**config.mk**
```make
export PLATFORM = asap7
export DESIGN_NAME = pc_next_gen
export DESIGN_NICKNAME = d
export VERILOG_FILES = /design/src/rtl/pc_next_gen.sv
export SDC_FILE = /design/constraint.sdc
export NUM_CORES = 1
export LEC_CHECK = 0
export BUFFER_PORTS_ARGS = -buffer_cell BUFx2_ASAP7_75t_R
export CORE_ASPECT_RATIO = 1.2
export CORE_MARGIN = 2
export CORE_UTILIZATION = 50
export CORNER = BC
export DETAILED_ROUTE_END_ITERATION = 8
export GPL_TIMING_DRIVEN = 0
export PLACE_DENSITY_LB_ADDON = 0.3
export SYNTH_ARGS = -nofsm -noshare
export SYNTH_HDL_FRONTEND = slang
export SYNTH_SLANG_ARGS = --single-unit
```
**constraint.sdc**
```tcl
# times in ps, capacitances in fF
create_clock -name clk -period 384 [get_ports clk]
set_clock_uncertainty 10 [all_clocks]
set_input_delay 76.8 -clock clk [delete_from_list [all_inputs] [get_ports clk]]
set_output_delay 76.8 -clock clk [all_outputs]
set_load 2 [all_outputs]
```
**src/rtl/pc_next_gen.sv**
```systemverilog
// pc_next_gen: next-PC select and fetch control with buffered mid-fetch redirects
module pc_next_gen #(
    parameter logic [31:0] RESET_PC = 32'd0,
    parameter int          CNT_W    = 16
) (
    input  logic             clk,
    input  logic             rst,
    input  logic [31:0]      pc,
    input  logic [31:0]      imm_ext,
    input  logic [31:0]      alu_result,
    input  logic [1:0]       pc_src,
    input  logic             stall,
    input  logic             imem_ready,
    output logic             fetch_req,
    output logic [31:0]      pc_next,
    output logic [31:0]      pc_plus4,
    output logic             misaligned,
    output logic [CNT_W-1:0] redirect_cnt
);
    typedef enum logic [1:0] {S_BOOT, S_WAIT, S_STALL} state_t;
    state_t      state;
    logic        pend_valid;
    logic [31:0] pend_target;
    logic        redir;
    logic        apply;
    logic [31:0] tgt;
    logic [31:0] applied;
    assign pc_plus4  = pc + 32'd4;
    assign redir     = pc_src == 2'b01 || pc_src == 2'b10;
    assign tgt       = pc_src == 2'b01 ? pc + imm_ext : pc_src == 2'b10 ? {alu_result[31:1], 1'b0} : pc_plus4;
    // leaving S_STALL delivers the already-fetched instruction's target, so it applies like an advance
    assign apply     = !stall && ((state == S_WAIT && imem_ready) || state == S_STALL);
    assign applied   = pend_valid ? pend_target : tgt;
    assign fetch_req = state == S_WAIT;
    assign pc_next   = state == S_BOOT ? RESET_PC : apply ? {applied[31:2], 2'b00} : pc;
    always_ff @(posedge clk or negedge rst) begin
        if (!rst) begin
            state        <= S_BOOT;
            pend_valid   <= 1'b0;
            pend_target  <= 32'd0;
            misaligned   <= 1'b0;
            redirect_cnt <= '0;
        end else begin
            if (state == S_BOOT)
                state <= S_WAIT;
            else if (state == S_WAIT && imem_ready && stall)
                state <= S_STALL;
            else if (state == S_STALL && !stall)
                state <= S_WAIT;
            if (state == S_WAIT && !imem_ready && redir) begin
                pend_valid  <= 1'b1;
                pend_target <= tgt;
            end
            if (apply) begin
                pend_valid <= 1'b0;
                if (applied[1])
                    misaligned <= 1'b1;
                if ((pend_valid || redir) && !(&redirect_cnt))
                    redirect_cnt <= redirect_cnt + 1'b1;
            end
        end
    end
endmodule

```
==> results of run 1 <==
==> registers in the layout, indices dropped and copies added, names as in the netlist <==
name	flops
misaligned	1
pend_valid	1
pend_target	31
state	2
redirect_cnt	16
==> layer usage <==
| layer | vias up | GRT usage (%) | part of all wire, % |
|---|---|---|---|
| M1 | 3378 | - | - |
| M4 | 152 | 2.30 | 10 |
| M3 | 655 | 22.0 | 51 |
| M5 | 0 | 4.25 | 6.6 |
| M2 | 4854 | 20.5 | 32 |
| M7 | - | 0 | 0 |
| M6 | 0 | 0 | 0 |
==> layout make-up <==
| cell class | instances | share of cell area [%] |
|---|---|---|
| Clock buffer | 6 | 0.460 |
| Buffer | 64 | 5.66 |
| Clock inverter | 2 | 0.115 |
| Timing Repair Buffer | 210 | 14.1 |
| Multi-Input combinational cell | 655 | 58.2 |
| Sequential cell | 51 | 15.3 |
| Tap cell | 112 | 2.58 |
| Tie cell | 51 | 1.76 |
| Inverter | 54 | 1.88 |
==> what timing repair did <==
action | CTS | global route
pin swaps | 76 | 53
endpoints found under the setup margin | 25 | 25
resized for setup | 58 | 19
setup buffers | 45 | 12
==> worst max-delay path, cell delays in order <==
cell and delay, ps:
BUFx12f 10, AND2x4 13, FAx1 19, INVx1 9
MAJx2 20, MAJx2 21, AO21x2 21, AO21x2 20
AOI211x1 15, BUFx3 17, OA21x2 16, XNOR2x2 25
AO21x1 16, AO221x1 24, BUFx3 15
==> power by group <==
part | switching, mW | internal [mW] | leakage (nW) | total, mW
Combinational | 0.334 | 0.424 | 77.7 | 0.758
Clock | 0.0658 | 0.0377 | 0.522 | 0.103
Sequential | 0.0669 | 0.305 | 6.16 | 0.372
Total | 0.467 | 0.767 | 84.3 | 1.23
==> synth_stat cells, types with 3 or more instances <==
library cell / n / share of area [%]
OR3x1: 27 / 2.4
AO21x1: 84 / 7.4
XNOR2x2: 35 / 5.6
MAJx2: 27 / 3.6
OR2x2: 21 / 1.8
DFFASRHQNx1: 51 / 19
BUFx6f: 3 / 0.44
AOI21x1: 11 / 1.3
OA21x2: 48 / 4.9
OA31x2: 4 / 0.88
OAI21x1: 13 / 1.5
NOR2x1: 20 / 1.8
BUFx2: 45 / 3.3
AO22x1: 13 / 1.7
AO32x1: 5 / 0.59
OA211x2: 31 / 3.6
AND3x1: 51 / 4.5
BUFx3: 15 / 1.3
NAND2x1: 56 / 4.9
AND5x1: 3 / 0.35
AND4x1: 13 / 1.3
AND4x2: 3 / 0.35
XOR2x2: 64 / 10
INVx1: 53 / 2.3
AND2x2: 75 / 6.6
AO221x1: 24 / 3.5
OR4x1: 9 / 0.92
==> worst paths after layout <==
check                            startpoint                to  slack, ps
min                        redirect_cnt[14]  redirect_cnt[15]         31
max in group asynchronous               rst   pend_target[17]        273
max reg2reg                        state[0]  redirect_cnt[14]         50
max                                   pc[0]       pc_next[24]        -44
min in group asynchronous               rst   redirect_cnt[8]         51
min reg2reg                redirect_cnt[14]  redirect_cnt[15]         31
==> placed cells by master, fill, tap and decap left out, drive strengths merged, types with 6 or more instances in the layout <==
cell / instances
AO21: 84
AO22: 13
AO32: 6
AO221: 24
OR3: 27
AND3: 52
TIEHI: 51
INV: 56
OR4: 9
OR2: 21
AND2: 75
OA21: 48
AND4: 16
XNOR2: 36
MAJ: 27
NAND2: 56
NOR2: 20
BUF: 280
DFFASRHQN: 51
AOI21: 11
OAI21: 13
OA211: 31
XOR2: 64
==> cell families after synthesis <==
group                      count (synthesis)
AOI/OAI and AO/OA                        244
xor gates and xnor gates                 100
adders and majority gates                 28
buffers and inverters                    118
DFF                                       51
other                                      1
and+or+nand+nor                          283
==> run metrics, run 1 <==
status=finished with violations; violated checks=setup timing; Tcrit/Tclk final=111%; CTS max path bufs=2; length of routed wiring on M2=919 um; FILL cells=1,096; f_max=2340 MHz; RSZ-0062 raised after global routing=yes; Core ar.=194 um2; share of cells above drive strength 1=55.8%; num ports=184; largest net degree at the start of global routing=52; CTS tree=done; Final #Nets=1,195; startpoint types=primary input; Post-Route Utilization=65.5%; H-tree level count=2; antenna viol nets, final=0; cell count after placement=1,141; #FFs+latches synth=51; post-place setup slack=-66.6 ps; gate count of the mapped netlist=825; WL/cell=2.42 um; worst skew pair latency=44 ps; Most used DFF post-synth=DFFASRHQNx1; M3 WL post-DR=1.50 mm; M4 wire length=305 um; Buffers on Ports=154; Die W=16.9 um; FFs w/ async S/R, synth=100%; vias in the first global route=8,049; largest family of logic cells by synthesized area=compound AO/OA/AOI/OAI gates; reg2reg path depth=11; simple-gate share of the synthesized area=25.8%; dpl hpwl=2.40 mm; DR vias=9,039; clk sinks=51; Placer Congestion=0.648; row count=56; Post-Syn Area=99.6 um2; DP Area=118 um2; # hold bufs at CTS=0; Max VDD drop=0.00342 V; Design Power=1.23 mW; Req. time, crit path=297 ps; CP Capture Type=output pin; Post-Route Setup TNS=-612 ps; max_slew headroom=41.9%; hold crit path type=reg2reg; Tightest Pin Transition=186 ps; Detailed Route Iter0 Violations=180; total of max-cap violations=0; Final Non-Filler Cells=1,205; initial core utilization=51.5%; all-layer global routing usage=10.1%; Synth cell types=44; final setup vio count=22; Setup Crit Path Kind=in2out; root buffer selected by CTS=BUFx4; syn_area_per_cell=0.121 um2; Reg clk slew, reported paths=21 ps; Final Hold Viols=0; post-synthesis compound-gate area fraction=27.3%; DRC=0; die area=329 um2; area of the multi-input gates=73.7 um2; Adder-Cell Fraction of Synth Area=3.76%; WP data arrival=341 ps; Leakage=84.3 nW; Pwr Density=9740 nW/um2; worst setup margin=-43.7 ps; Total Routed Length=2.92 mm; critical path peak fanout=4; Area Growth Syn to Fin=27.1%; Syn. warnings=1; minimum clock period=428 ps; Antenna diodes=0; hold slack=30.7 ps; grt total ovfl=0; DR vias/cell=7.50; FF/Latch Area=19.3 um2; router iterations before antenna repair=4; XOR/XNOR Fraction of Synth Area=16.1%; Chip Height=19.5 um; post-synthesis sequential area ratio=19.4%; cts bufs inserted=5; fin area=127 um2; Max Slew Vio Count=0; WHS Path Cells=1; first-pass GRT wire length=4.32 mm
Note: power is estimated with default switching activity, not from simulation.
==> run 2: changes to the inputs <==
==> constraint.sdc (replaced) <==
# times in ps, capacitances in fF
create_clock -name clk -period 384 [get_ports clk]
set_clock_uncertainty 10 [all_clocks]
set_input_delay 76.8 -clock clk [delete_from_list [all_inputs] [get_ports clk]]
set_output_delay 76.8 -clock clk [all_outputs]
set_load 10 [all_outputs]
==> run 2 against run 1 <==
Compared with the run above: the flow still finishes with violations (setup timing); non-clock buffer count up 1; sequential cell count unchanged; final cell count about the same; global-route usage up 0.25 points; critical path type unchanged; largest power group unchanged; highest routed layer is now M7.
==> run metrics, run 2 (synthesis results as in run 1) <==
critical path peak fanout=4 (unchanged); Buffers on Ports=154 (unchanged); final setup vio count=26 (+18%); Total Routed Length=2.95 mm (+1.1%); violated checks=setup timing; crit-path cells=BUFx6f -> AND2x4 -> FAx1 -> INVx1 -> MAJx2 -> MAJx2 -> AO21x2 -> AO21x2 -> AOI211x1 -> XNOR2x2 -> AO222x2 -> OA211x2 -> OA21x2 -> BUFx6f; initial core utilization=51.5% (unchanged); Reg clk slew, reported paths=22 ps (about the same); Final Hold Viols=0 (unchanged); f_max=2280 MHz (-2.3%); startpoint types=primary input; WL/cell=2.44 um (+0.98%); num ports=184 (unchanged); clk sinks=51 (unchanged); CTS max path bufs=2 (unchanged); worst setup margin=-53.7 ps (-10.0 ps); vias in the first global route=8,220 (+2.1%); post-place setup slack=-75.0 ps (-8.32 ps); area of the multi-input gates=73.8 um2 (+0.14%); worst skew pair latency=45 ps (about the same); Area Growth Syn to Fin=29.6%; Biggest register=pend_target; M3 WL post-DR=1.48 mm (-1.3%); antenna viol nets, final=0 (unchanged); minimum clock period=438 ps (+10.0 ps); Antenna diodes=0 (unchanged); Slowest-stage cell, CP=AO222x2; CP Capture Type=output pin; status=finished with violations; FILL cells=1,089 (-0.64%); DRC=0 (unchanged); top flop regs=pend_target: 31 flops, redirect_cnt: 16 flops, state: 2 flops; dpl hpwl=2.43 mm (+1.4%); RSZ-0062 raised after global routing=yes; max_slew headroom=42.6% (+0.71 points); die area=329 um2 (unchanged); share of cells above drive strength 1=57.6% (+1.8 points); cts bufs inserted=5 (unchanged); Leakage=87.0 nW (+3.1%); family with the most delay on the worst path=compound AO/OA/AOI/OAI gates; Tightest Pin Transition=184 ps (-2.26 ps); CTS tree=done; grt total ovfl=0 (unchanged); crit-path max cell delay=30 ps (+5 ps); router iterations before antenna repair=4 (unchanged); all-layer global routing usage=10.4% (+0.25 points); Tcrit/Tclk final=114% (+2.6 points); total of max-cap violations=0 (unchanged); first-pass GRT wire length=4.42 mm (+2.4%); WP data arrival=351 ps (+10 ps); DR vias=9,119 (+0.89%); Pwr Density=10,800 nW/um2 (+11%); largest net degree at the start of global routing=52 (unchanged); M4 wire length=322 um (+5.6%); Req. time, crit path=297 ps (about the same); cell count after placement=1,141 (unchanged); Post-Route Setup TNS=-756 ps (-144 ps); Placer Congestion=0.658 (+1.5%); Final #Nets=1,196 (+0.084%); Post-Route Utilization=66.7% (+1.3 points); max reg flops=31 (unchanged); Max Slew Vio Count=0 (unchanged); DR vias/cell=7.56 (+0.80%); Detailed Route Iter0 Violations=222 (+23%); Max Used Layer=M7; length of routed wiring on M2=930 um (+1.2%); crit path buf inv count=3 (-1); FF/Latch Area=19.3 um2 (unchanged); Max VDD drop=0.00303 V (-12%); Core ar.=194 um2 (unchanged); most frequent cells in the layout=BUFx2, AO21x1, BUFx3; Final Non-Filler Cells=1,206 (+0.083%); Die W=16.9 um (unchanged); row count=56 (unchanged); hold crit path type=reg2reg; Chip Height=19.5 um (unchanged); Setup Crit Path Kind=in2out; hold slack=30.2 ps (-0.511 ps); H-tree level count=2 (unchanged); root buffer selected by CTS=BUFx4; most common cell after layout, fill and taps aside=BUFx2
[run 2: cell count changes in the layout (fill, tap and decap cells not counted), moves of 3 or more]
cell	delta
BUFx3	-15
AO221x1	-10
BUFx6f	+22
BUFx12f	+4
BUFx2	-10
AO21x2	+5
AO21x1	-5
AO221x2	+10
INVx1	-3
[run 2: final cells by class]
cell class                 count  share of cell area (%)
buffer                        64                    5.65
clock buffer                   6                   0.531
clock inverter                 2                   0.147
inverter                      54                    1.89
multi-input combinational    655                    57.1
sequential                    51                    15.0
tap                          112                    2.53
tie                           51                    1.73
timing repair buffer         211                    15.4
[run 2: path summary, 6_finish.rpt]
kind / startpoint / endpoint / slack, ps / cells after the start
worst max-delay path: imm_ext[0] / pc_next[20] / -54 / 14
worst min-delay path: redirect_cnt[15] / redirect_cnt[15] / 30 / 1
worst max register to register: state[0] / redirect_cnt[14] / 50 / 11
worst min register to register: redirect_cnt[15] / redirect_cnt[15] / 30 / 1
max in group asynchronous: rst / pend_target[2] / 274 / 1
min in group asynchronous: rst / redirect_cnt[7] / 47 / 1
[run 2: through the flow]
stage	area (um2)	power [mW]
global placement	118	1.20
global route	129	1.44
floorplan	104	1.07
CTS	127	1.38
finish	129	1.40
detailed placement	118	1.21
[run 2: power breakdown]
group / leakage, nW / switching (mW) / internal [mW]
sequential: 6.16 / 0.0679 / 0.305
combinational: 80.1 / 0.459 / 0.448
clock: 0.680 / 0.0699 / 0.0471
[run 2: routing by layer]
layer	vias to the layer above	global-route usage, %
M5	2	4.72
M7	-	0.153
M2	4945	21.2
M1	3379	-
M6	2	0
M4	142	2.53
M3	649	21.9
[run 2: what timing repair did]
action,CTS,global route
hold buffers,0,0
gates resized for setup,141,13
setup buffers,43,14
hold endpoints to repair,0,0
endpoints found under the setup margin,28,29
pin swaps,65,39
==> run 3: changes to the inputs <==
--- a/config.mk
+++ b/config.mk
@@ -13,6 +13,7 @@
 export DETAILED_ROUTE_END_ITERATION = 8
 export GPL_TIMING_DRIVEN = 0
 export PLACE_DENSITY_LB_ADDON = 0.3
+export SKIP_LAST_GASP = 1
 export SYNTH_ARGS = -nofsm -noshare
 export SYNTH_HDL_FRONTEND = slang
 export SYNTH_SLANG_ARGS = --single-unit
==> run 3 against run 2 <==
Compared with the run above: largest power group unchanged; highest routed layer unchanged; non-clock buffer count increased by 1; via count barely moved; register-to-register slack about the same; the run still ends with setup timing unresolved; total power about the same.
==> run metrics, run 3 (synthesis results as in run 1) <==
num ports=184 (unchanged); Pwr Density=10,800 nW/um2 (-0.10%); CP Capture Type=output pin; M4 wire length=333 um (+3.4%); Detailed Route Iter0 Violations=222 (unchanged); status=finished with violations; router iterations before antenna repair=4 (unchanged); Die W=16.9 um (unchanged); Placer Congestion=0.658 (unchanged); crit-path cells=BUFx6f -> AND2x4 -> FAx1 -> INVx1 -> MAJx2 -> MAJx2 -> AO21x2 -> AO21x2 -> AOI211x1 -> XNOR2x2 -> AO222x2 -> OA211x2 -> OA21x2 -> BUFx6f; Area Growth Syn to Fin=29.7% (about the same); largest net degree at the start of global routing=52 (unchanged); # hold bufs at CTS=0 (unchanged); WP data arrival=351 ps (about the same); critical path peak fanout=4 (unchanged); dpl hpwl=2.43 mm (unchanged); startpoint types=primary input; Total Routed Length=2.94 mm (-0.14%); FILL cells=1,091 (+0.18%); CTS max path bufs=2 (unchanged); crit-path max cell delay=30 ps (about the same); Setup Crit Path Kind=in2out; first-pass GRT wire length=4.42 mm (about the same); Tcrit/Tclk final=114% (about the same); DR vias=9,118 (-0.011%); initial core utilization=51.5% (unchanged); f_max=2280 MHz (about the same); grt total ovfl=0 (unchanged); Chip Height=19.5 um (unchanged); cts bufs inserted=5 (unchanged); Biggest register=pend_target; FF/Latch Area=19.3 um2 (unchanged); die area=329 um2 (unchanged); area of the multi-input gates=73.8 um2 (unchanged); Leakage=87.0 nW (about the same); Core ar.=194 um2 (unchanged); Max VDD drop=0.00302 V (-0.14%); max_slew headroom=42.7% (+0.099 points); DR vias/cell=7.55 (about the same); violated checks=setup timing; Final #Nets=1,197 (+0.084%); Reg clk slew, reported paths=22 ps (about the same); DRC=0 (unchanged); final setup vio count=25 (-3.8%); top flop regs=pend_target: 31 flops, redirect_cnt: 16 flops, state: 2 flops; M3 WL post-DR=1.48 mm (-0.27%); max reg flops=31 (unchanged); crit path buf inv count=3 (unchanged); worst skew pair latency=45 ps (about the same); family with the most delay on the worst path=compound AO/OA/AOI/OAI gates; Max Slew Vio Count=0 (unchanged); Tightest Pin Transition=183 ps (-0.316 ps); Buffers on Ports=154 (unchanged); clk sinks=51 (unchanged); share of cells above drive strength 1=57.6% (about the same); most common cell after layout, fill and taps aside=BUFx2; all-layer global routing usage=10.4% (unchanged); Post-Route Setup TNS=-755 ps (+1.27 ps); worst setup margin=-53.8 ps (-0.127 ps); H-tree level count=2 (unchanged); vias in the first global route=8,223 (+0.036%); minimum clock period=438 ps (+0.127 ps); Req. time, crit path=297 ps (about the same); Final Hold Viols=0 (unchanged); Post-Route Utilization=66.8% (about the same); length of routed wiring on M2=918 um (-1.3%); most frequent cells in the layout=BUFx2, BUFx3, AO21x1; Antenna diodes=0 (unchanged); total of max-cap violations=0 (unchanged); RSZ-0062 raised after global routing=yes; root buffer selected by CTS=BUFx4; WL/cell=2.44 um (-0.22%); Slowest-stage cell, CP=AO222x2; row count=56 (unchanged); CTS tree=done; hold crit path type=reg2reg; antenna viol nets, final=0 (unchanged)
-- run 3: cell types whose count changed in the layout (fill, tap and decap cells not counted) --
cell	before	now
BUFx3	72	73
-- run 3: final cells by class --
class                   instances  area share [%]
plain buffers                  64            5.64
clock buffers                   6           0.530
clock inverters                 2           0.147
inverters                      54            1.88
multi-input cells             655            57.1
flip-flops and latches         51            15.0
well taps                     112            2.53
tie cells                      51            1.73
repair buffers                212            15.5
-- run 3: worst paths after layout --
check,from,end,slack (ps),depth (start not counted)
worst min register to register,redirect_cnt[15],redirect_cnt[15],30,1
max in group asynchronous,rst,pend_target[5],274,1
worst min-delay path,redirect_cnt[15],redirect_cnt[15],30,1
worst max register to register,state[0],redirect_cnt[14],50,11
min in group asynchronous,rst,redirect_cnt[7],47,1
worst max-delay path,imm_ext[0],pc_next[20],-54,14
-- run 3: metal layers --
layer	track usage (%)	up-vias	part of all wire (%)
M7	0.153	-	0.14
M3	21.9	654	50
M1	-	3381	-
M5	4.77	2	7.1
M4	2.53	143	11
M6	0	2	0
M2	21.2	4936	31
-- run 3: report_power, final --
part           switching (mW)  internal, mW  leakage [nW]
Sequential             0.0680         0.305          6.16
Combinational           0.459         0.449          80.2
Clock                  0.0691        0.0471         0.680
-- run 3: timing repair --
action | in CTS | in global routing
setup buffers | 43 | 15
pin swaps | 62 | 40
gates resized for setup | 134 | 20
endpoints found under the setup margin | 28 | 29
-- run 3: through the flow --
stage	instances	hold WS (ps)	total power, mW	instance area, um2	setup WS, ps
2_1_floorplan	875	27.9	1.07	104	-53.8
3_3_place_gp	1141	30.4	1.20	118	-74.2
3_5_place_dp	1141	30.2	1.21	118	-75.0
4_1_cts	1192	30.3	1.38	127	-62.5
5_1_grt	1207	32.6	1.44	129	-57.6
6_report	1207	30.2	1.40	129	-53.8
